This run uses the IHP SG13G2 PDK with a modified .lib file. The gates' delay, capacitance and power values were changed, so the results differ from those of the original IHP SG13G2. The other PDK files (.lef, .gds, wire RC) are unchanged.

[src/rtl/light_pkg.sv]
// Shared lamp codes and state/fault encodings for the traffic light controller
// and its downstream safety monitor.
package light_pkg;

   localparam logic [2:0] RED = 3'b100;
   localparam logic [2:0] YEL = 3'b010;
   localparam logic [2:0] GRN = 3'b001;
   localparam logic [2:0] OFF = 3'b000;

   typedef enum logic [1:0] {PASS, NIGHT, FAULT} state_t;

   typedef enum logic [1:0] {
      NONE        = 2'd0,
      NOT_ONEHOT  = 2'd1,
      CONFLICT    = 2'd2,
      ILLEGAL_SEQ = 2'd3
   } fault_t;

endpackage

[src/rtl/blink_gen.sv]
// Flash timebase: phase is ON for BLINK_HALF cycles, then OFF for BLINK_HALF cycles.
// A restart forces the ON half so the entry edge already shows the lit value.
module blink_gen #(
   parameter int BLINK_HALF = 2
) (
   input  logic clk,
   input  logic reset,
   input  logic restart,
   input  logic run,
   output logic phase
);

   localparam int            CW   = (BLINK_HALF > 1) ? $clog2(BLINK_HALF) : 1;
   localparam logic [CW-1:0] LAST = CW'(BLINK_HALF - 1);

   logic [CW-1:0] cnt;

   always_ff @(posedge clk or negedge reset) begin
      if (!reset) begin
         cnt   <= '0;
         phase <= 1'b1;
      end else if (restart) begin
         cnt   <= '0;
         phase <= 1'b1;
      end else if (run) begin
         if (cnt == LAST) begin
            cnt   <= '0;
            phase <= ~phase;
         end else begin
            cnt <= cnt + 1'b1;
         end
      end
   end

endmodule

[src/rtl/light_safety_monitor.sv]
// Registers the controller's light codes onto the lamps, latching a flashing-red
// fault on malformed codes, conflicting greens or illegal sequences.
module light_safety_monitor
   import light_pkg::*;
#(
   parameter int BLINK_HALF = 2
) (
   input  logic       clk,
   input  logic       reset,
   input  logic       modo,
   input  logic [2:0] a_in,
   input  logic [2:0] b_in,
   input  logic       fault_clr,
   output logic [2:0] lamp_a,
   output logic [2:0] lamp_b,
   output logic       fault,
   output logic [1:0] fault_code
);

   state_t     state, state_n;
   fault_t     code_q, code_n, viol;
   logic [2:0] prev_a, prev_b, prev_a_n, prev_b_n;
   logic       restart, run, phase;
   logic [2:0] on_code;

   function automatic logic onehot(input logic [2:0] c);
      return (c == RED) || (c == YEL) || (c == GRN);
   endfunction

   function automatic logic legal_step(input logic [2:0] p, input logic [2:0] n);
      return (n == p) || (p == RED && n == GRN) || (p == GRN && n == YEL) ||
             (p == YEL && n == RED);
   endfunction

   function automatic fault_t check(input logic [2:0] a, input logic [2:0] b,
                                    input logic [2:0] pa, input logic [2:0] pb,
                                    input logic seq);
      if (!onehot(a) || !onehot(b))                              return NOT_ONEHOT;
      if (a != RED && b != RED)                                  return CONFLICT;
      if (seq && !(legal_step(pa, a) && legal_step(pb, b)))      return ILLEGAL_SEQ;
      return NONE;
   endfunction

   // Leaving NIGHT has no trustworthy history, so the sequence check applies only in PASS.
   assign viol = check(a_in, b_in, prev_a, prev_b, state == PASS);

   always_comb begin
      state_n  = state;
      code_n   = code_q;
      prev_a_n = prev_a;
      prev_b_n = prev_b;
      restart  = 1'b0;
      run      = 1'b0;
      case (state)
         PASS: begin
            if (viol != NONE) begin
               state_n = FAULT;
               code_n  = viol;
               restart = 1'b1;
            end else if (modo) begin
               state_n = NIGHT;
               restart = 1'b1;
            end else begin
               prev_a_n = a_in;
               prev_b_n = b_in;
            end
         end
         NIGHT: begin
            if (!modo) begin
               if (viol != NONE) begin
                  state_n = FAULT;
                  code_n  = viol;
                  restart = 1'b1;
               end else begin
                  state_n  = PASS;
                  prev_a_n = a_in;
                  prev_b_n = b_in;
               end
            end else begin
               run = 1'b1;
            end
         end
         FAULT: begin
            if (fault_clr && a_in == GRN && b_in == RED) begin
               state_n  = PASS;
               code_n   = NONE;
               prev_a_n = a_in;
               prev_b_n = b_in;
            end else begin
               run = 1'b1;
            end
         end
         default: state_n = PASS;
      endcase
   end

   always_ff @(posedge clk or negedge reset) begin
      if (!reset) begin
         state  <= PASS;
         code_q <= NONE;
         prev_a <= RED;
         prev_b <= RED;
      end else begin
         state  <= state_n;
         code_q <= code_n;
         prev_a <= prev_a_n;
         prev_b <= prev_b_n;
      end
   end

   blink_gen #(.BLINK_HALF(BLINK_HALF)) u_blink (
      .clk    (clk),
      .reset  (reset),
      .restart(restart),
      .run    (run),
      .phase  (phase)
   );

   // In PASS the last accepted codes are exactly what the lamps must show.
   assign on_code    = (state == FAULT) ? RED : YEL;
   assign lamp_a     = (state == PASS) ? prev_a : (phase ? on_code : OFF);
   assign lamp_b     = (state == PASS) ? prev_b : (phase ? on_code : OFF);
   assign fault      = (state == FAULT);
   assign fault_code = code_q;

endmodule

[config.mk]
export PLATFORM = ihp-sg13g2
export DESIGN_NAME = light_safety_monitor
export DESIGN_NICKNAME = d
export VERILOG_FILES = /design/src/rtl/light_pkg.sv /design/src/rtl/blink_gen.sv /design/src/rtl/light_safety_monitor.sv
export SDC_FILE = /design/constraint.sdc
export NUM_CORES = 1
export LEC_CHECK = 0
export ABC_AREA = 1
export BUFFER_PORTS_ARGS = -buffer_cell sg13g2_buf_4
export CAP_MARGIN = 30
export CORE_AREA = 20 20 83 86
export CTS_CLUSTER_SIZE = 7
export DETAILED_ROUTE_END_ITERATION = 16
export DIE_AREA = 0 0 103 106
export GPL_TIMING_DRIVEN = 0
export LIB_FILES = /design/modified/sg13g2_stdcell_typ_1p20V_25C.lib
export PLACE_DENSITY = 0.76
export RECOVER_POWER = 25
export SETUP_SLACK_MARGIN = 0.4
export SLEW_MARGIN = 20
export SYNTH_ARGS = -nofsm -noshare
export SYNTH_HDL_FRONTEND = slang
export SYNTH_SLANG_ARGS = --single-unit
[constraint.sdc]
create_clock -name clk -period 3.12 [get_ports clk]
set_input_delay 0.78 -clock clk [delete_from_list [all_inputs] [get_ports clk]]
set_output_delay 0.78 -clock clk [all_outputs]
set_load 0.005 [all_outputs]
[ihp-sg13g2_excerpts/config.mk]
# Some lines of ihp-sg13g2/config.mk
# A value set with ?= is a default, which the design's own settings replace.
export DONT_USE_CELLS += \
sg13g2_lgcp_1 \
sg13g2_sighold \
sg13g2_slgcp_1 \
sg13g2_dfrbp_2
export IO_PLACER_V ?= Metal2
export IO_PLACER_H ?= Metal3
export CORE_MARGIN ?= 17.5
export PLACE_DENSITY ?= 0.65
export MIN_ROUTING_LAYER    ?= Metal2
export MAX_ROUTING_LAYER    ?= Metal5
[ihp-sg13g2_excerpts/tech.lef]
# Some lines of ihp-sg13g2/lef/sg13g2_tech.lef
LAYER Metal1
  TYPE ROUTING ;
  DIRECTION HORIZONTAL ;
  PITCH 0.42 ;
  WIDTH 0.16 ;
END Metal1
LAYER Metal2
  TYPE ROUTING ;
  DIRECTION VERTICAL ;
  PITCH 0.48 ;
  WIDTH 0.20 ;
END Metal2
LAYER Metal3
  TYPE ROUTING ;
  DIRECTION HORIZONTAL ;
  PITCH 0.42 ;
  WIDTH 0.20 ;
END Metal3
LAYER Metal4
  TYPE ROUTING ;
  DIRECTION VERTICAL ;
  PITCH 0.48 ;
  WIDTH 0.20 ;
END Metal4
LAYER Metal5
  TYPE ROUTING ;
  DIRECTION HORIZONTAL ;
  PITCH 0.42 ;
  WIDTH 0.20 ;
END Metal5
# Some lines of ihp-sg13g2/lef/sg13g2_stdcell.lef
SITE CoreSite
  CLASS CORE ;
  SIZE 0.48 BY 3.78 ;
END CoreSite
[ihp-sg13g2_excerpts/setRC.tcl]
# Some lines of ihp-sg13g2/setRC.tcl
# kohm/um and pF/um, for estimates until the routed wires are extracted.
set_layer_rc -layer Metal2 -resistance 2.53519E-03 -capacitance 1.69121E-04
set_layer_rc -layer Metal3 -resistance 1.54329E-03 -capacitance 1.82832E-04
set_layer_rc -layer Metal4 -resistance 6.31424E-04 -capacitance 1.66454E-04
set_layer_rc -layer Metal5 -resistance 6.84051E-04 -capacitance 8.57431E-05
set_wire_rc -signal -resistance 2.07259E-03 -capacitance 1.73072E-04
set_wire_rc -clock -resistance 2.48603E-03 -capacitance 1.44812E-04
[ihp-sg13g2_excerpts/modified/cells.lib]
/* Modified .lib (not the original IHP SG13G2 values) */
/* Excerpt of the modified library that the flow read. Cells: for some kinds of gate, the type with
   the most instances after synthesis of the first run. Some cells of the worst setup path after
   layout of the first run are included. Some of that path's arcs have their delay table, with only
   the index points near the path's slews and loads. Further tables are examples, with their first
   few index points only. Other cells, attributes and tables are omitted. */
/* /design/modified/sg13g2_stdcell_typ_1p20V_25C.lib (modified) */
library (sg13g2_stdcell_typ_1p20V_25C) {
  delay_model : table_lookup;
  capacitive_load_unit (1,pf);
  leakage_power_unit : "1pW";
  time_unit : "1ns";
  voltage_unit : "1V";
  nom_voltage : 1.2;
  power_lut_template (POWER_7x7ds1) {
    variable_1 : input_transition_time;
    variable_2 : total_output_net_capacitance;
  }
  lu_table_template (TIMING_DELAY_7x7ds1) {
    variable_1 : input_net_transition;
    variable_2 : total_output_net_capacitance;
  }
  power_lut_template (passive_POWER_7x1ds1) {
    variable_1 : input_transition_time;
  }
  cell (sg13g2_a21oi_1) {
    area : 9.072;
    cell_leakage_power : 175.15;
    pin (Y) {
      direction : "output";
      function : "!((A1*A2)+B1)";
      timing () {
        related_pin : "A1";
        timing_sense : negative_unate;
        timing_type : combinational;
        cell_rise (TIMING_DELAY_7x7ds1) {
          index_1 ("0.0186, 0.0966, 0.174");
          index_2 ("0.001, 0.0234");
          values ( \
            "0.0370591, 0.141175", \
            "0.0573918, 0.166818", \
            "0.0685219, 0.188377" \
          );
        }
      }
    }
    pin (A1) {
      direction : "input";
      capacitance : 0.00403865;
    }
    pin (A2) {
      direction : "input";
      capacitance : 0.00408632;
    }
    pin (B1) {
      direction : "input";
      capacitance : 0.00385691;
    }
  }
  cell (sg13g2_and2_1) {
    area : 9.072;
    cell_leakage_power : 198.158;
    pin (X) {
      direction : "output";
      function : "(A*B)";
      timing () {
        related_pin : "A";
        timing_sense : positive_unate;
        timing_type : combinational;
        cell_rise (TIMING_DELAY_7x7ds1) {
          index_1 ("0.0186, 0.0966");
          index_2 ("0.001, 0.0234");
          values ( \
            "0.0649715, 0.13238", \
            "0.0965175, 0.16488" \
          );
        }
      }
    }
    pin (A) {
      direction : "input";
      capacitance : 0.00259341;
    }
    pin (B) {
      direction : "input";
      capacitance : 0.00258684;
    }
  }
  cell (sg13g2_buf_4) {
    area : 14.5152;
    pin (X) {
      direction : "output";
      function : "A";
      timing () {
        related_pin : "A";
        timing_sense : positive_unate;
        timing_type : combinational;
        cell_rise (TIMING_DELAY_7x7ds1) {
          index_1 ("0.0186, 0.0966");
          index_2 ("0.001, 0.0936, 0.156");
          values ( \
            "0.0729886, 0.150866, 0.196209", \
            "0.115939, 0.195035, 0.240141" \
          );
        }
      }
    }
    pin (A) {
      direction : "input";
      capacitance : 0.00510897;
    }
  }
  cell (sg13g2_buf_8) {
    area : 23.5872;
    cell_leakage_power : 741.178;
    pin (X) {
      direction : "output";
      function : "A";
    }
    pin (A) {
      direction : "input";
      capacitance : 0.0118208;
    }
  }
  cell (sg13g2_dfrbpq_1) {
    area : 48.9888;
    cell_leakage_power : 954.665;
    pin (Q) {
      direction : "output";
      function : "IQ";
      timing () {
        related_pin : "CLK";
        timing_sense : non_unate;
        timing_type : rising_edge;
        cell_fall (TIMING_DELAY_7x7ds1) {
          index_1 ("0.0186, 0.0966");
          index_2 ("0.039, 0.0648");
          values ( \
            "0.158425, 0.195558", \
            "0.183042, 0.220156" \
          );
        }
      }
    }
    pin (CLK) {
      direction : "input";
      capacitance : 0.0034344;
      internal_power () {
        rise_power (passive_POWER_7x1ds1) {
          index_1 ("0.0186, 0.0966");
          values ( \
            "0.0079537, 0.00767556" \
          );
        }
      }
    }
    pin (D) {
      direction : "input";
      capacitance : 0.00176033;
    }
    pin (RESET_B) {
      direction : "input";
      capacitance : 0.00630746;
    }
    ff (IQ,IQN) {
      clear : "RESET_B'";
      clocked_on : "CLK";
      next_state : "D";
    }
  }
  cell (sg13g2_inv_1) {
    area : 5.4432;
    cell_leakage_power : 61.1131;
    pin (Y) {
      direction : "output";
      function : "!(A)";
      timing () {
        related_pin : "A";
        timing_sense : negative_unate;
        timing_type : combinational;
        cell_fall (TIMING_DELAY_7x7ds1) {
          index_1 ("0.174, 0.3294");
          index_2 ("0.0234, 0.039, 0.0648");
          values ( \
            "0.107845, 0.139282, 0.184499", \
            "0.144016, 0.18457, 0.239447" \
          );
        }
      }
    }
    pin (A) {
      direction : "input";
      capacitance : 0.00332624;
    }
  }
  cell (sg13g2_nand2_1) {
    area : 7.2576;
    cell_leakage_power : 95.8698;
    pin (Y) {
      direction : "output";
      function : "!(A*B)";
      timing () {
        related_pin : "A";
        timing_sense : negative_unate;
        timing_type : combinational;
        cell_rise (TIMING_DELAY_7x7ds1) {
          index_1 ("0.0186, 0.0966");
          index_2 ("0.001, 0.0234, 0.039");
          values ( \
            "0.0209006, 0.0799115, 0.119688", \
            "0.0402092, 0.119152, 0.160348" \
          );
        }
      }
      internal_power () {
        related_pin : "B";
        rise_power (POWER_7x7ds1) {
          index_1 ("0.0186, 0.0966, 0.174");
          index_2 ("0.001, 0.0234");
          values ( \
            "0.00170715, 0.00183627", \
            "0.00157364, 0.00171714", \
            "0.00167546, 0.00166317" \
          );
        }
      }
    }
    pin (A) {
      direction : "input";
      capacitance : 0.00334768;
    }
    pin (B) {
      direction : "input";
      capacitance : 0.00345462;
    }
  }
  cell (sg13g2_nor2_1) {
    area : 7.2576;
    cell_leakage_power : 133.507;
    pin (Y) {
      direction : "output";
      function : "!(A+B)";
      timing () {
        related_pin : "A";
        timing_sense : negative_unate;
        timing_type : combinational;
        cell_rise (TIMING_DELAY_7x7ds1) {
          index_1 ("0.0186, 0.0966, 0.174");
          index_2 ("0.0234, 0.039");
          values ( \
            "0.141792, 0.215411", \
            "0.167313, 0.241179", \
            "0.189581, 0.264389" \
          );
        }
      }
      internal_power () {
        related_pin : "B";
        rise_power (POWER_7x7ds1) {
          index_1 ("0.0186, 0.0966");
          index_2 ("0.001, 0.0234, 0.039");
          values ( \
            "0.00182498, 0.00216632, 0.00216837", \
            "0.00175682, 0.00195938, 0.0019884" \
          );
        }
      }
    }
    pin (A) {
      direction : "input";
      capacitance : 0.00453061;
    }
    pin (B) {
      direction : "input";
      capacitance : 0.0043494;
    }
  }
  cell (sg13g2_o21ai_1) {
    area : 9.072;
    cell_leakage_power : 195.026;
    pin (Y) {
      direction : "output";
      function : "!((A1+A2)*B1)";
      timing () {
        related_pin : "A2";
        timing_sense : negative_unate;
        timing_type : combinational;
        cell_rise (TIMING_DELAY_7x7ds1) {
          index_1 ("0.0186, 0.0966");
          index_2 ("0.001, 0.0234, 0.039");
          values ( \
            "0.0438629, 0.162273, 0.242802", \
            "0.065923, 0.188994, 0.269787" \
          );
        }
      }
    }
    pin (A1) {
      direction : "input";
      capacitance : 0.00360756;
    }
    pin (A2) {
      direction : "input";
      capacitance : 0.00357444;
    }
    pin (B1) {
      direction : "input";
      capacitance : 0.0034343;
    }
  }
  cell (sg13g2_xnor2_1) {
    area : 14.5152;
    cell_leakage_power : 185.029;
    pin (Y) {
      direction : "output";
      function : "!(A^B)";
      timing () {
        related_pin : "A";
        timing_sense : non_unate;
        timing_type : combinational;
        cell_rise (TIMING_DELAY_7x7ds1) {
          index_1 ("0.0186, 0.0966");
          index_2 ("0.001, 0.0234");
          values ( \
            "0.042429, 0.145404", \
            "0.0639115, 0.170495" \
          );
        }
      }
    }
    pin (A) {
      direction : "input";
      capacitance : 0.00579044;
    }
    pin (B) {
      direction : "input";
      capacitance : 0.00524096;
    }
  }
}
Results with the modified .lib:
* Word level (Yosys, flattened, before mapping) *
Cells that the tools add are included.

cells by class
  bitwise operators = 1
  muxes and demuxes = 50
  equal/unequal tests = 24
  add/sub/neg operators = 1
  reductions and logical operators = 34

operators with widths
  operator                                               number
  2-to-1 mux 3 bit                                       14
  2-to-1 mux 2 bit                                       13
  case mux 3 bit (3 select lines)                        2
  2-to-1 mux 1 bit                                       17
  == test 3 x 1 -> 1 bit, second input constant          4
  == test 3 x 2 -> 1 bit, second input constant          4
  == test 3 bit, second input constant                   4
  case mux 2 bit (3 select lines)                        2
  logical AND 1 bit                                      11
  logical OR 1 bit                                       11
  inequality test 2 bit, second input constant           4
  == test 3 bit                                          2
  inequality test 3 bit, second input constant           2
  AND reduction 3 bit                                    2
  AND reduction 6 bit                                    1
  nonzero test 2 bit                                     3
  case mux 1 bit (2 select lines)                        2
  zero test 1 bit                                        3
  inequality test 3 x 2 -> 1 bit, second input constant  1
  nonzero test 3 bit                                     1
  == test 2 x 1 -> 1 bit, second input constant          1
  == test 2 bit, second input constant                   1
  zero test 2 bit                                        1
  inequality test 2 x 1 -> 1 bit, second input constant  1
  3 further kinds                                        3

word-level totals
  output and inout port bits = 9
  register bits = 12
  bits of input ports = 10
  word-level logic and storage cells = 116

* Longest topological paths before layout *
Gate-level depths: netlist of the first run.

  depth in word-level cells = 20
  mapped depth = 13
  mapped depth without buffers = 13

* Cells and area by module *
A second synthesis of the first run with hierarchy kept.

unflattened totals
  cell total of the unflattened synthesis = 134
  area, all modules = 1643.8 µm²

modules (own cells, without submodules)
  module                cells each  times used  sequential area each (µm²)  area each (µm²)
  light_safety_monitor  124         1           489.9                       1478.7
  blink_gen             10          1           98.0                        165.1

* Least setup slack after synthesis of the first run *
No wires, ideal clock.

  path type = input -> register
  from = input b_in[2]
  to = register prev_a[0]
  setup slack = 1526 ps
  arrival time = 1516 ps
  library setup time = 77 ps
  stages on the path = 13
  path buffers = 1
  cell sequence = inv_4 nor2_2 nand2_2 inv_2 nand2_2 o21ai_1 nand2_2 a21oi_2 and2_1 buf_8 nand2_2 nand2_1 nand2_1

between the ends
  longest elaborated chain between the ends = 17
  elaborated cells on any way between the ends = 36

ends and longest elaborated chain
  what                                    RTL line                                                source
  start: declaration                      light_safety_monitor.sv:12                              input logic [2:0] b_in,
  == test 3 x 1 -> 1 bit                  light_safety_monitor.sv:27, light_safety_monitor.sv:31
  logical AND 1 bit                       light_safety_monitor.sv:31                              return (n == p) || (p == RED && n == GRN) || (p == GRN && n == YEL) ||
  logical OR 1 bit (3 in a row)           light_safety_monitor.sv:31
  logical AND 1 bit                       light_safety_monitor.sv:40                              if (seq && !(legal_step(pa, a) && legal_step(pb, b))) return ILLEGAL_SEQ;
  zero test 1 bit                         light_safety_monitor.sv:40
  logical AND 1 bit                       light_safety_monitor.sv:40
  2-to-1 mux 1 bit (2 in a row)           light_safety_monitor.sv:40
  2-to-1 mux 1 bit                        light_safety_monitor.sv:39                              if (a != RED && b != RED) return CONFLICT;
  2-to-1 mux 2 bit                        light_safety_monitor.sv:41                              return NONE;
  2-to-1 mux 2 bit                        light_safety_monitor.sv:40
  2-to-1 mux 2 bit                        light_safety_monitor.sv:39
  nonzero test 2 bit                      light_safety_monitor.sv:56, light_safety_monitor.sv:70
  inequality test 2 bit (no source line)  --
  AND reduction 6 bit (no source line) *  --
  end signal: assignment                  light_safety_monitor.sv:106                             prev_a <= prev_a_n;
  end: declaration                        light_safety_monitor.sv:22                              logic [2:0] prev_a, prev_b, prev_a_n, prev_b_n;

Every way passes the cells marked *; elsewhere a longest branch is shown, timed or not. The select of a mux whose other input is x is not followed.
A chain may end at the register's enable or synchronous reset.

* Final worst setup path of the first run *
  from = register state[0]
  to = output lamp_b[2]

between the ends
  longest elaborated chain between the ends = 4
  elaborated cells on any way between the ends = 5

ends and longest elaborated chain
  what                      RTL line                     source
  start: declaration        light_safety_monitor.sv:20   state_t state, state_n;
  start signal: assignment  light_safety_monitor.sv:104  state <= state_n;
  == test 2 bit             light_safety_monitor.sv:120  assign on_code = (state == FAULT) ? RED : YEL;
  2-to-1 mux 3 bit          light_safety_monitor.sv:120
  2-to-1 mux 3 bit          light_safety_monitor.sv:122  assign lamp_b = (state == PASS) ? prev_b : (phase ? on_code : OFF);
  2-to-1 mux 3 bit *        light_safety_monitor.sv:122
  end: declaration          light_safety_monitor.sv:15   output logic [2:0] lamp_b,

Every way passes the cells marked *; elsewhere a longest branch is shown, timed or not.

* The excerpt's cells in the synthesized netlist of the first run *
instances and area
  cell                           number  area (µm²)
  nand2_1                        36      261.3
  nor2_1                         17      123.4
  inv_1                          15      81.6
  dfrbpq_1                       12      587.9
  a21oi_1                        10      90.7
  o21ai_1                        9       81.6
  xnor2_1                        7       101.6
  buf_8                          1       23.6
  and2_1                         1       9.1
  types not in the excerpt (12)  44      460.8
  total                          152     1821.6

* Worst setup path after layout of the first run, arc by arc *
Loads are pin plus wire capacitance. Wire resistance can move a delay away from a plain table lookup.

start of the path
  path type = register -> output
  launch clock arrival = 0.1793 ns

arc by arc
  cell      pins    transitions  input wire delay (ns)  input transition (ns)  fanout  load (pF)  arc delay (ns)
  dfrbpq_1  CLK->Q  rise->fall   0.0000                 0.0737                 7       0.0401     0.1771
  nor2_1    A->Y    fall->rise   0.0004                 0.0831                 6       0.0306     0.1966
  inv_1     A->Y    rise->fall   0.0003                 0.2151                 6       0.0288     0.1290
  o21ai_1   A2->Y   fall->rise   0.0003                 0.0933                 1       0.0084     0.1056
  buf_4     A->X    rise->rise   0.0001                 0.0912                 1       0.0087     0.1195

end of the path
  arrival time = 0.9084 ns
  required time = 2.3400 ns
  setup slack = 1.4316 ns

Results with the modified .lib:
==> impl_metrics.py, run 1 <==
metrics = {
    "timing": {
        "rsz0062_at_grt": "false",
        "worst_pin_slew_ps": 267,
        "hold_slack_ps": 224,
        "setup_viol": 0,
        "hold_viol_final": 0,
        "fin_crit_sh_pct": 54.1,
        "clock_skew_ps": 4.42,
        "drv_fanout": 0,
        "slew_violations": 0,
        "clock.fmax_mhz": 592,
        "slew_headroom_pct": 89.3,
        "min_period_ps": 1690,
        "setup_tns_ps": 0,
    },
    "routing": {
        "wire_per_inst_um": 19.4,
        "viasPerCell": 5.63,
        "routed-via-count": 986,
        "wirelength_metal2_um": 1910,
        "antenna_left": 0,
        "dr.pass1.iters": 4,
        "wirelength_um": 3390,
        "post-route-drc-count": 0,
        "drt_iter0_drc": 68,
        "dr_wl_metal4_um": 42,
        "wl_metal3_um": 1440,
    },
    "worst_setup_path": {
        "crit_fanout": 7,
        "cp-start-kind": "flop",
        "arrival_ps": 910,
        "worst-endpoint-required_ps": 2340,
        "crit_path_end_kind": "primary output",
        "path_class": "flop to primary output",
    },
    "run": {
        "drv_cap": 0,
    },
    "placed_design": {
        "portBuffers": 18,
        "dp.cells": 172,
        "detailedPlacementHpwl_um": 2890,
        "place_congestion": 0.505,
    },
    "final_layout": {
        "layout-drive-gt1-share_pct": 23.4,
        "antenna_cells": 0,
        "area_delta_synth_final_pct": 16.6,
        "final_cell_mix": "nand2_1 (36), nand3_1 (18), nor2_1 (17), buf_4 (17), inv_1 (15)",
        "num-nets-final": 187,
        "final_common_cell": "nand2_1",
        "fin_cells": 175,
    },
    "floorplanning": {
        "io_pins": 19,
        "taps": 0,
        "fp-row-count": 16,
        "die_w_um": 103,
        "dieHeight_um": 106,
        "start_util_pct": 48.3,
        "core-area_mm2": 0.00377,
        "dieArea_mm2": 0.0109,
    },
    "logic_synthesis": {
        "synth.avg_cell_area_um2": 12.0,
        "ys_types": 21,
        "syn_inst": 152,
        "ys_seq_elements": 12,
        "synth_nets": 162,
        "synth_area_leaders": "dfrbpq_1 (32%), nand2_1 (14%), nand3_1 (9.0%)",
        "netlist_area_mm2": 0.00182,
        "synth_warnings": 1,
        "netlist.area_leader.share_pct": 32.3,
        "synth_largest_area_cell": "dfrbpq_1",
        "ys_seq_area_share_pct": 32.3,
    },
    "clock_network": {
        "cts_inserted_buffers": 3,
        "cts_root_buf": "buf_2",
        "clock_sinks": 12,
        "clock_latency_ps": 180,
        "cts.repair.resized": 0,
        "ctsHoldBuffers": 0,
        "cts_setup_buffers": 0,
        "clk_path_buf_depth": 2,
        "cts-htree-levels": 1,
        "clk_pin_slew_ps": 70,
        "tritoncts": "built",
    },
    "global_routing": {
        "antenna_found_initial": 0,
        "grt_max_degree": 9,
        "overflow": 0,
        "grt_pass1_wl_um": 5830,
        "grt_pass1_vias": 1030,
        "grt_usage_pct": 4.73,
    },
    "worst_hold_path": {
        "worstHoldPathType": "flop to flop",
    },
    "status": {
        "status": "finished, final reports clean",
    },
    "power": {
        "ir_drop_uv": 3580,
        "p_per_area_mw_per_mm2": 320,
        "leakage_uw": 0.144,
    },
}
metal layers:
metal | share of wire (%) | track usage, % | up-vias
Metal5 | 0 | 0 | -
Metal4 | 1.2 | 0 | 0
Metal3 | 42 | 7.31 | 10
Metal2 | 56 | 12.4 | 434
Metal1 | - | - | 542
layout make-up:
cell class,count,area [µm²]
inverter,21,136
clock buffer,3,27.2
multi-input combinational,118,1070
fill,234,1650
sequential,12,588
buffer,1,23.6
timing repair buffer,20,276
through the flow:
step | total power [µW] | util (%) | area (µm²) | setup WS (ps)
after global placement | 628 | 55.2 | 2080 | 1310
after CTS | 687 | 56.3 | 2120 | 1430
after global routing | 745 | 56.3 | 2120 | 1320
after detailed placement | 640 | 55.6 | 2100 | 1280
after floorplan | 507 | - | 1820 | 1530
final | 680 | 56.3 | 2120 | 1430
cell usage after synthesis:
library cell	number
nand2_1	36
nand3_1	18
nor2_1	17
inv_1	15
dfrbpq_1	12
a21oi_1	10
o21ai_1	9
xnor2_1	7
nand2_2	6
nor2_2	4
inv_2	3
inv_4	3
a21oi_2	2
nor3_2	2
xor2_1	2
a22oi_1	1
and2_1	1
buf_8	1
nand2b_1	1
nand3b_1	1
nand4_1	1
critical path: stages (launching register included):
cell and delay [ps]:
dfrbpq_1 180, nor2_1 200, inv_1 130, o21ai_1 110
buf_4 120
flip-flops by register name, indices dropped and copies added (netlist names):
| name | cells |
|---|---|
| u_blink.phase | 1 |
| prev_a | 3 |
| u_blink.cnt | 1 |
| prev_b | 3 |
| state | 2 |
| fault_code | 2 |
where the power goes:
| group | internal (µW) | switching (µW) |
|---|---|---|
| Sequential | 217 | 58.1 |
| Combinational | 129 | 231 |
| Clock | 12.6 | 32.5 |
| Total | 358 | 321 |
cell families (layout without fill, tap and decap cells):
kind of cell | after synthesis | after routing | share of synthesized area, %
xor gates and xnor gates | 9 | 9 | 7.17
and+or+nand+nor | 87 | 87 | 40.1
DFF | 12 | 12 | 32.3
AOI/OAI and AO/OA | 22 | 22 | 11.7
buffers and inverters | 22 | 45 | 8.77
worst paths after layout:
kind / from / to / slack (ps) / cells past startpoint
worst max-delay path: state[0]$_DFFE_PN0P_ / lamp_b[2] / 1430 / 4
worst min-delay path: fault_code[1]$_DFFE_PN0P_ / fault_code[1]$_DFFE_PN0P_ / 220 / 2
worst max register to register: prev_a[2]$_DFFE_PN1P_ / prev_a[0]$_DFFE_PN0P_ / 1990 / 11
worst min register to register: fault_code[1]$_DFFE_PN0P_ / fault_code[1]$_DFFE_PN0P_ / 220 / 2
max in group asynchronous: reset / fault_code[0]$_DFFE_PN0P_ / 1960 / 2
min in group asynchronous: reset / state[1]$_DFFE_PN0P_ / 1040 / 2
No activity file was read; power rests on OpenSTA's default activity.
==> inputs of run 2 (changes only) <==
--- a/config.mk
+++ b/config.mk
@@ -5,7 +5,7 @@
 export SDC_FILE = /design/constraint.sdc
 export NUM_CORES = 1
 export LEC_CHECK = 0
-export ABC_AREA = 1
+export ABC_AREA = 0
 export BUFFER_PORTS_ARGS = -buffer_cell sg13g2_buf_4
 export CAP_MARGIN = 30
 export CORE_AREA = 20 20 83 86
==> constraint.sdc (replaced) <==
create_clock -name clk -period 1.4 [get_ports clk]
set_input_delay 0.35 -clock clk [delete_from_list [all_inputs] [get_ports clk]]
set_output_delay 0.35 -clock clk [all_outputs]
set_load 0.005 [all_outputs]
Results with the modified .lib:
==> run 2 against run 1 <==
  * Worst hold slack improved by 42 ps
  * Die area stayed put
  * Core utilization increased by 11 points
  * Sequential power increased by 68%
  * Sequential share of layout area down 4.6 points
  * Non-clock buffer count is 33 higher
  * Clock-buffer cell count unchanged
  * Global-route usage increased by 0.91 points
  * Highest routed layer unchanged
==> impl_metrics.py, run 2 <==
metrics = {
    "status": {
        "status": "finished, final reports clean",
    },
    "clock_network": {
        "clock_sinks": 12,
        "ctsHoldBuffers": 0,
        "cts-htree-levels": 1,
        "cts_inserted_buffers": 3,
        "tritoncts": "built",
        "clk_pin_slew_ps": 80,
        "cts_root_buf": "buf_2",
        "clk_path_buf_depth": 2,
        "clock_latency_ps": 200,
    },
    "final_layout": {
        "area_delta_synth_final_pct": 48.2,
        "final_core_util_pct": 67.6,
        "antenna_cells": 0,
        "num-nets-final": 183,
        "num-fill-cells": 182,
        "fin_cells": 171,
        "biggestRegsByFlops": "prev_a (3), prev_b (3)",
        "final_common_cell": "buf_1",
        "layout-drive-gt1-share_pct": 28.7,
        "final_cell_mix": "buf_1 (26), o21ai_1 (12), dfrbpq_1 (11)",
    },
    "routing": {
        "dr_wl_metal4_um": 256,
        "wire_per_inst_um": 24.0,
        "routed-via-count": 1050,
        "wirelength_metal2_um": 2190,
        "wl_metal3_um": 1670,
        "dr.pass1.iters": 4,
        "drt_iter0_drc": 81,
        "viasPerCell": 6.14,
        "antenna_left": 0,
        "post-route-drc-count": 0,
        "wirelength_um": 4110,
    },
    "worst_setup_path": {
        "path_depth": 10,
        "cpLargestDelayFamily": "multiplexers",
        "critPathLaunch": "a_in[0]",
        "cp-start-kind": "input pin",
        "cpPeakStageDelay_ps": 180,
        "worstPathCellList": "buf_16, buf_16, buf_16, and4_1, buf_2, a21o_1, mux2_2, mux2_1, o21ai_1, a221oi_1",
        "endpoint": "u_blink.phase$_DFFE_PN1P_",
        "crit_fanout": 8,
        "crit_buf_inv": 4,
        "worst-endpoint-required_ps": 1510,
        "crit_path_end_kind": "flop",
        "cpMaxStageDelayCell": "mux2_2",
        "ff2ff_path_depth": 10,
        "arrival_ps": 1320,
        "path_class": "input pin to flop",
        "cpMostUsedCell": "buf_16",
        "r2r_end": "u_blink.phase$_DFFE_PN1P_",
        "r2r_start": "prev_b[1]$_DFFE_PN0P_",
        "r2r_setup_slack_ps": 260,
    },
    "floorplanning": {
        "fp-row-count": 16,
        "core-area_mm2": 0.00377,
        "taps": 0,
        "dieHeight_um": 106,
        "dieArea_mm2": 0.0109,
        "die_w_um": 103,
        "io_pins": 19,
        "start_util_pct": 45.6,
    },
    "timing": {
        "drv_fanout": 0,
        "slew_headroom_pct": 87.5,
        "fin_crit_sh_pct": 86.5,
        "min_period_ps": 1210,
        "clock_skew_ps": 5.49,
        "slew_violations": 0,
        "worst_pin_slew_ps": 314,
        "setup_viol": 0,
        "clock.fmax_mhz": 825,
        "hold_viol_final": 0,
        "rsz0062_at_grt": "true",
        "setup_ws_ps": 188,
    },
    "placed_design": {
        "portBuffers": 18,
        "detailedPlacementHpwl_um": 2790,
        "pre_cts_ws_ps": -313,
        "dp.cells": 139,
        "place_congestion": 0.501,
    },
    "logic_synthesis": {
        "ys_seq_elements": 12,
        "syn_inst": 117,
        "ys_seq_area_share_pct": 34.1,
        "netlist_area_mm2": 0.00172,
        "synth_warnings": 1,
        "synth_largest_area_cell": "dfrbpq_1",
        "synth-main-ff-cell": "dfrbpq_1",
        "netlist.area_leader.share_pct": 34.1,
        "ys_types": 26,
        "synth_nets": 127,
        "synth.avg_cell_area_um2": 14.7,
        "synth_area_leaders": "dfrbpq_1 (34%), mux2_1 (11%), o21ai_1 (6.3%)",
        "synthTopCellsByCount": "dfrbpq_1 (12), o21ai_1 (12), mux2_1 (10)",
    },
    "power": {
        "ir_drop_uv": 2140,
        "p_per_area_mw_per_mm2": 393,
        "netSwitchingFraction_pct": 37.0,
        "clock_power_share_pct": 11.5,
        "combPwrFrac_pct": 42.4,
        "p_int_uw": 632,
        "leakage_uw": 0.130,
        "seqPwrFrac_pct": 46.1,
        "switchingPower_uw": 371,
    },
    "worst_hold_path": {
        "hp-start": "fault_code[1]$_DFFE_PN0P_",
        "worstHoldPathType": "flop to flop",
    },
    "global_routing": {
        "overflow": 0,
        "antenna_found_initial": 0,
        "grt_pass1_wl_um": 6590,
        "grt_max_degree": 9,
        "grt_usage_pct": 5.64,
        "grt_pass1_vias": 1024,
    },
    "run": {
        "drv_cap": 0,
    },
}
## run 2: changes by cell type after synthesis, sizes merged, moves of 4 or more
cell    previous run  this run
nand2             42         8
nor2              21        10
a21o               0         6
a21oi             12         7
inv               21         6
nor2b              0         9
nand2b             1         5
mux2               0        10
nand3             18         3
## run 2: area by class of cell
class | count | area (µm²) | area share (%)
multi-input combinational | 96 | 1090 | 42.7
timing repair buffer | 51 | 728 | 28.5
sequential | 12 | 590 | 23.1
buffer | 3 | 83.5 | 3.27
inverter | 6 | 34.5 | 1.35
clock buffer | 3 | 27.2 | 1.07
## run 2: metrics by stage
| stage | hold slack [ps] | TNS (ps) | area, µm² | power [µW] |
|---|---|---|---|---|
| 2_1_floorplan | 225 | 0 | 1730 | 644 |
| 3_3_place_gp | 243 | -550 | 1990 | 760 |
| 3_5_place_dp | 243 | -2270 | 2020 | 773 |
| 4_1_cts | 260 | 0 | 2480 | 960 |
| 5_1_grt | 277 | 0 | 2550 | 1070 |
| 6_report | 266 | 0 | 2550 | 1000 |
## run 2: cells by family after synthesis
logic type,after synthesis,share of synthesized area [%]
buffers and inverters,9,5.80
xor gates and xnor gates,7,5.90
DFF,12,34.1
and+or+nand+nor,49,25.8
muxes,10,10.5
AOI/OAI and AO/OA,30,17.8
## run 2: timing repair
action	in CTS	in global routing
setup buffers	28	1
pin swaps	13	8
cloned	0	0
endpoints found under the setup margin	19	18
gates resized for setup	30	10
## run 2: metal layers
layer	up-vias	share of wire, %	GRT usage, %
Metal3	46	41	7.80
Metal5	-	0	0
Metal4	0	6.2	0.184
Metal1	526	-	-
Metal2	478	53	15.8
## run 2: worst min path at each step
stage                     slack [ps]                   endpoint  depth (start not counted)
after CTS                        260  u_blink.phase$_DFFE_PN1P_                          2
final                            270  fault_code[1]$_DFFE_PN0P_                          1
after global placement           240  u_blink.phase$_DFFE_PN1P_                          2
after global routing             280    u_blink.cnt$_DFFE_PN0P_                          2
after detailed placement         240  u_blink.phase$_DFFE_PN1P_                          2
after floorplan                  220  u_blink.phase$_DFFE_PN1P_                          2
## run 2: power by group through the flow
stage	clock, µW	sequential [µW]	combinational (µW)
after floorplan	0	451	193
after global placement	0	463	298
after detailed placement	0	467	306
after CTS	118	463	379
after global routing	132	470	465
final	115	462	425
==> inputs of run 3 (changes only) <==
--- a/config.mk
+++ b/config.mk
@@ -16,7 +16,7 @@
 export LIB_FILES = /design/modified/sg13g2_stdcell_typ_1p20V_25C.lib
 export PLACE_DENSITY = 0.76
 export RECOVER_POWER = 25
-export SETUP_SLACK_MARGIN = 0.4
+export SETUP_SLACK_MARGIN = 0.1
 export SLEW_MARGIN = 20
 export SYNTH_ARGS = -nofsm -noshare
 export SYNTH_HDL_FRONTEND = slang
Results with the modified .lib:
==> run 3 against run 2 <==
  * Worst hold slack got worse by 7.5 ps
  * Clock-buffer cell count is the same
  * Register-to-register slack barely moved
  * Combinational power shrank 24%
  * Non-clock buffer count down 21
  * First-iteration DRC count decreased by 59%
  * Flip-flop and latch count stayed put
  * Largest power group unchanged
==> impl_metrics.py, run 3 (synthesis results as in run 2) <==
metrics = {
    "floorplanning": {
        "fp-row-count": 16,
        "die_w_um": 103,
        "start_util_pct": 45.6,
        "io_pins": 19,
        "dieHeight_um": 106,
        "taps": 0,
        "dieArea_mm2": 0.0109,
        "core-area_mm2": 0.00377,
    },
    "global_routing": {
        "grt_pass1_wl_um": 5600,
        "grt_pass1_vias": 893,
        "overflow": 0,
        "grt_usage_pct": 4.64,
        "antenna_found_initial": 0,
        "grt_max_degree": 9,
    },
    "final_layout": {
        "final_cell_mix": "buf_4 (17), o21ai_1 (12), dfrbpq_1 (12), buf_1 (10), mux2_1 (9)",
        "biggestRegsByFlops": "prev_a (3), prev_b (3)",
        "layout-drive-gt1-share_pct": 22.7,
        "final_common_cell": "buf_4",
        "area_delta_synth_final_pct": 27.1,
        "fin_cells": 150,
        "num-fill-cells": 214,
        "num-nets-final": 162,
        "antenna_cells": 0,
    },
    "worst_hold_path": {
        "hold_depth": 2,
        "worstHoldPathType": "flop to flop",
        "worstHoldEndpoint": "u_blink.phase$_DFFE_PN1P_",
        "hp-start": "u_blink.cnt$_DFFE_PN0P_",
    },
    "worst_setup_path": {
        "path_class": "input pin to flop",
        "cp-start-kind": "input pin",
        "worstPathCellList": "buf_8, buf_16, buf_16, and2_1, a22oi_1, a22oi_1, o21ai_1, buf_1, buf_1, buf_1, nand2_2, a21o_1",
        "r2r_setup_slack_ps": 270,
        "ff2ff_path_depth": 8,
        "r2r_start": "prev_b[1]$_DFFE_PN0P_",
        "cpMostUsedCell": "buf_1",
        "arrival_ps": 1380,
        "crit_path_end_kind": "flop",
        "crit_fanout": 8,
        "cpLargestDelayFamily": "buffers and inverters",
        "cpMaxStageDelayCell": "o21ai_1",
        "worst-endpoint-required_ps": 1520,
        "cpPeakStageDelay_ps": 120,
        "r2r_end": "prev_a[2]$_DFFE_PN1P_",
        "crit_buf_inv": 6,
    },
    "timing": {
        "min_period_ps": 1260,
        "rsz0062_at_grt": "false",
        "worst_pin_slew_ps": 277,
        "slew_violations": 0,
        "hold_viol_final": 0,
        "clock.fmax_mhz": 793,
        "fin_crit_sh_pct": 90.1,
        "setup_viol": 0,
        "slew_headroom_pct": 89.0,
        "drv_fanout": 0,
        "clock_skew_ps": 1.52,
    },
    "power": {
        "total_power_uw": 887,
        "p_per_area_mw_per_mm2": 405,
        "leakage_uw": 0.147,
        "ir_drop_uv": 2540,
    },
    "clock_network": {
        "clock_sinks": 12,
        "cts_inserted_buffers": 3,
        "cts_root_buf": "buf_2",
        "clk_pin_slew_ps": 80,
        "cts-htree-levels": 1,
        "clk_path_buf_depth": 2,
        "ctsHoldBuffers": 0,
        "tritoncts": "built",
        "clock_latency_ps": 190,
    },
    "routing": {
        "antenna_left": 0,
        "viasPerCell": 5.84,
        "dr.pass1.iters": 4,
        "drt_iter0_drc": 33,
        "post-route-drc-count": 0,
        "wire_per_inst_um": 22.9,
        "wirelength_um": 3440,
        "routed-via-count": 876,
    },
    "placed_design": {
        "dp.cells": 139,
        "portBuffers": 18,
        "place_congestion": 0.490,
        "detailedPlacementHpwl_um": 2710,
    },
    "run": {
        "drv_cap": 0,
    },
    "status": {
        "status": "finished, final reports clean",
    },
}
run 3: changes by cell type in the layout (fill, tap and decap cells not counted), sizes merged:
cell         change
buf             -22
dlygate4sd2      +1
run 3: worst max-delay path by stage:
stage / startpoint / endpoint / slack (ps) / cells after the start
2_1_floorplan: b_in[1] / prev_b[1]$_DFFE_PN0P_ / 130 / 8
3_3_place_gp: b_in[0] / prev_b[0]$_DFFE_PN0P_ / -100 / 9
3_5_place_dp: a_in[0] / prev_a[1]$_DFFE_PN0P_ / -310 / 10
4_1_cts: a_in[0] / u_blink.phase$_DFFE_PN1P_ / 100 / 10
5_1_grt: a_in[0] / u_blink.cnt$_DFFE_PN0P_ / 90 / 12
6_report: a_in[0] / u_blink.cnt$_DFFE_PN0P_ / 140 / 12
run 3: cell type report:
| cell class | instances | area, µm² | share of cell area [%] |
|---|---|---|---|
| buffer | 3 | 67.1 | 3.07 |
| clock buffer | 3 | 27.2 | 1.24 |
| inverter | 6 | 32.7 | 1.49 |
| multi-input combinational | 96 | 1060 | 48.4 |
| sequential | 12 | 588 | 26.9 |
| timing repair buffer | 30 | 414 | 18.9 |
run 3: layer usage:
metal	routed length, µm	up-vias	GRT usage [%]
Metal5	0	-	0
Metal4	24	0	0
Metal3	1430	8	6.81
Metal2	1990	377	12.6
Metal1	-	491	-
run 3: report_power, final:
part / internal [µW] / total [µW] / switching, µW
Sequential: 397 / 459 / 61.8
Clock: 28.1 / 106 / 78.3
Combinational: 150 / 322 / 172
run 3: per-stage QoR:
step	hold slack, ps	setup WS, ps	util (%)	setup TNS, ps	cell area (µm²)
floorplan	225	128	-	0	1720
global placement	244	-101	52.5	-599	1980
detailed placement	244	-312	53.3	-2280	2010
CTS	262	102	55.6	0	2100
global route	268	85.6	58.0	0	2190
finish	258	139	58.0	0	2190
run 3: timing repair:
action                     4_1_cts  5_1_grt
setup endpoints to repair       11       15
pin swaps                        2        4
resized for setup                4        9
setup buffers                    6        2
run 3: tightest hold or removal path: stages, from the launching register on:
cell      delay, ps
dfrbpq_1        140
o21ai_1          70
a221oi_1         30
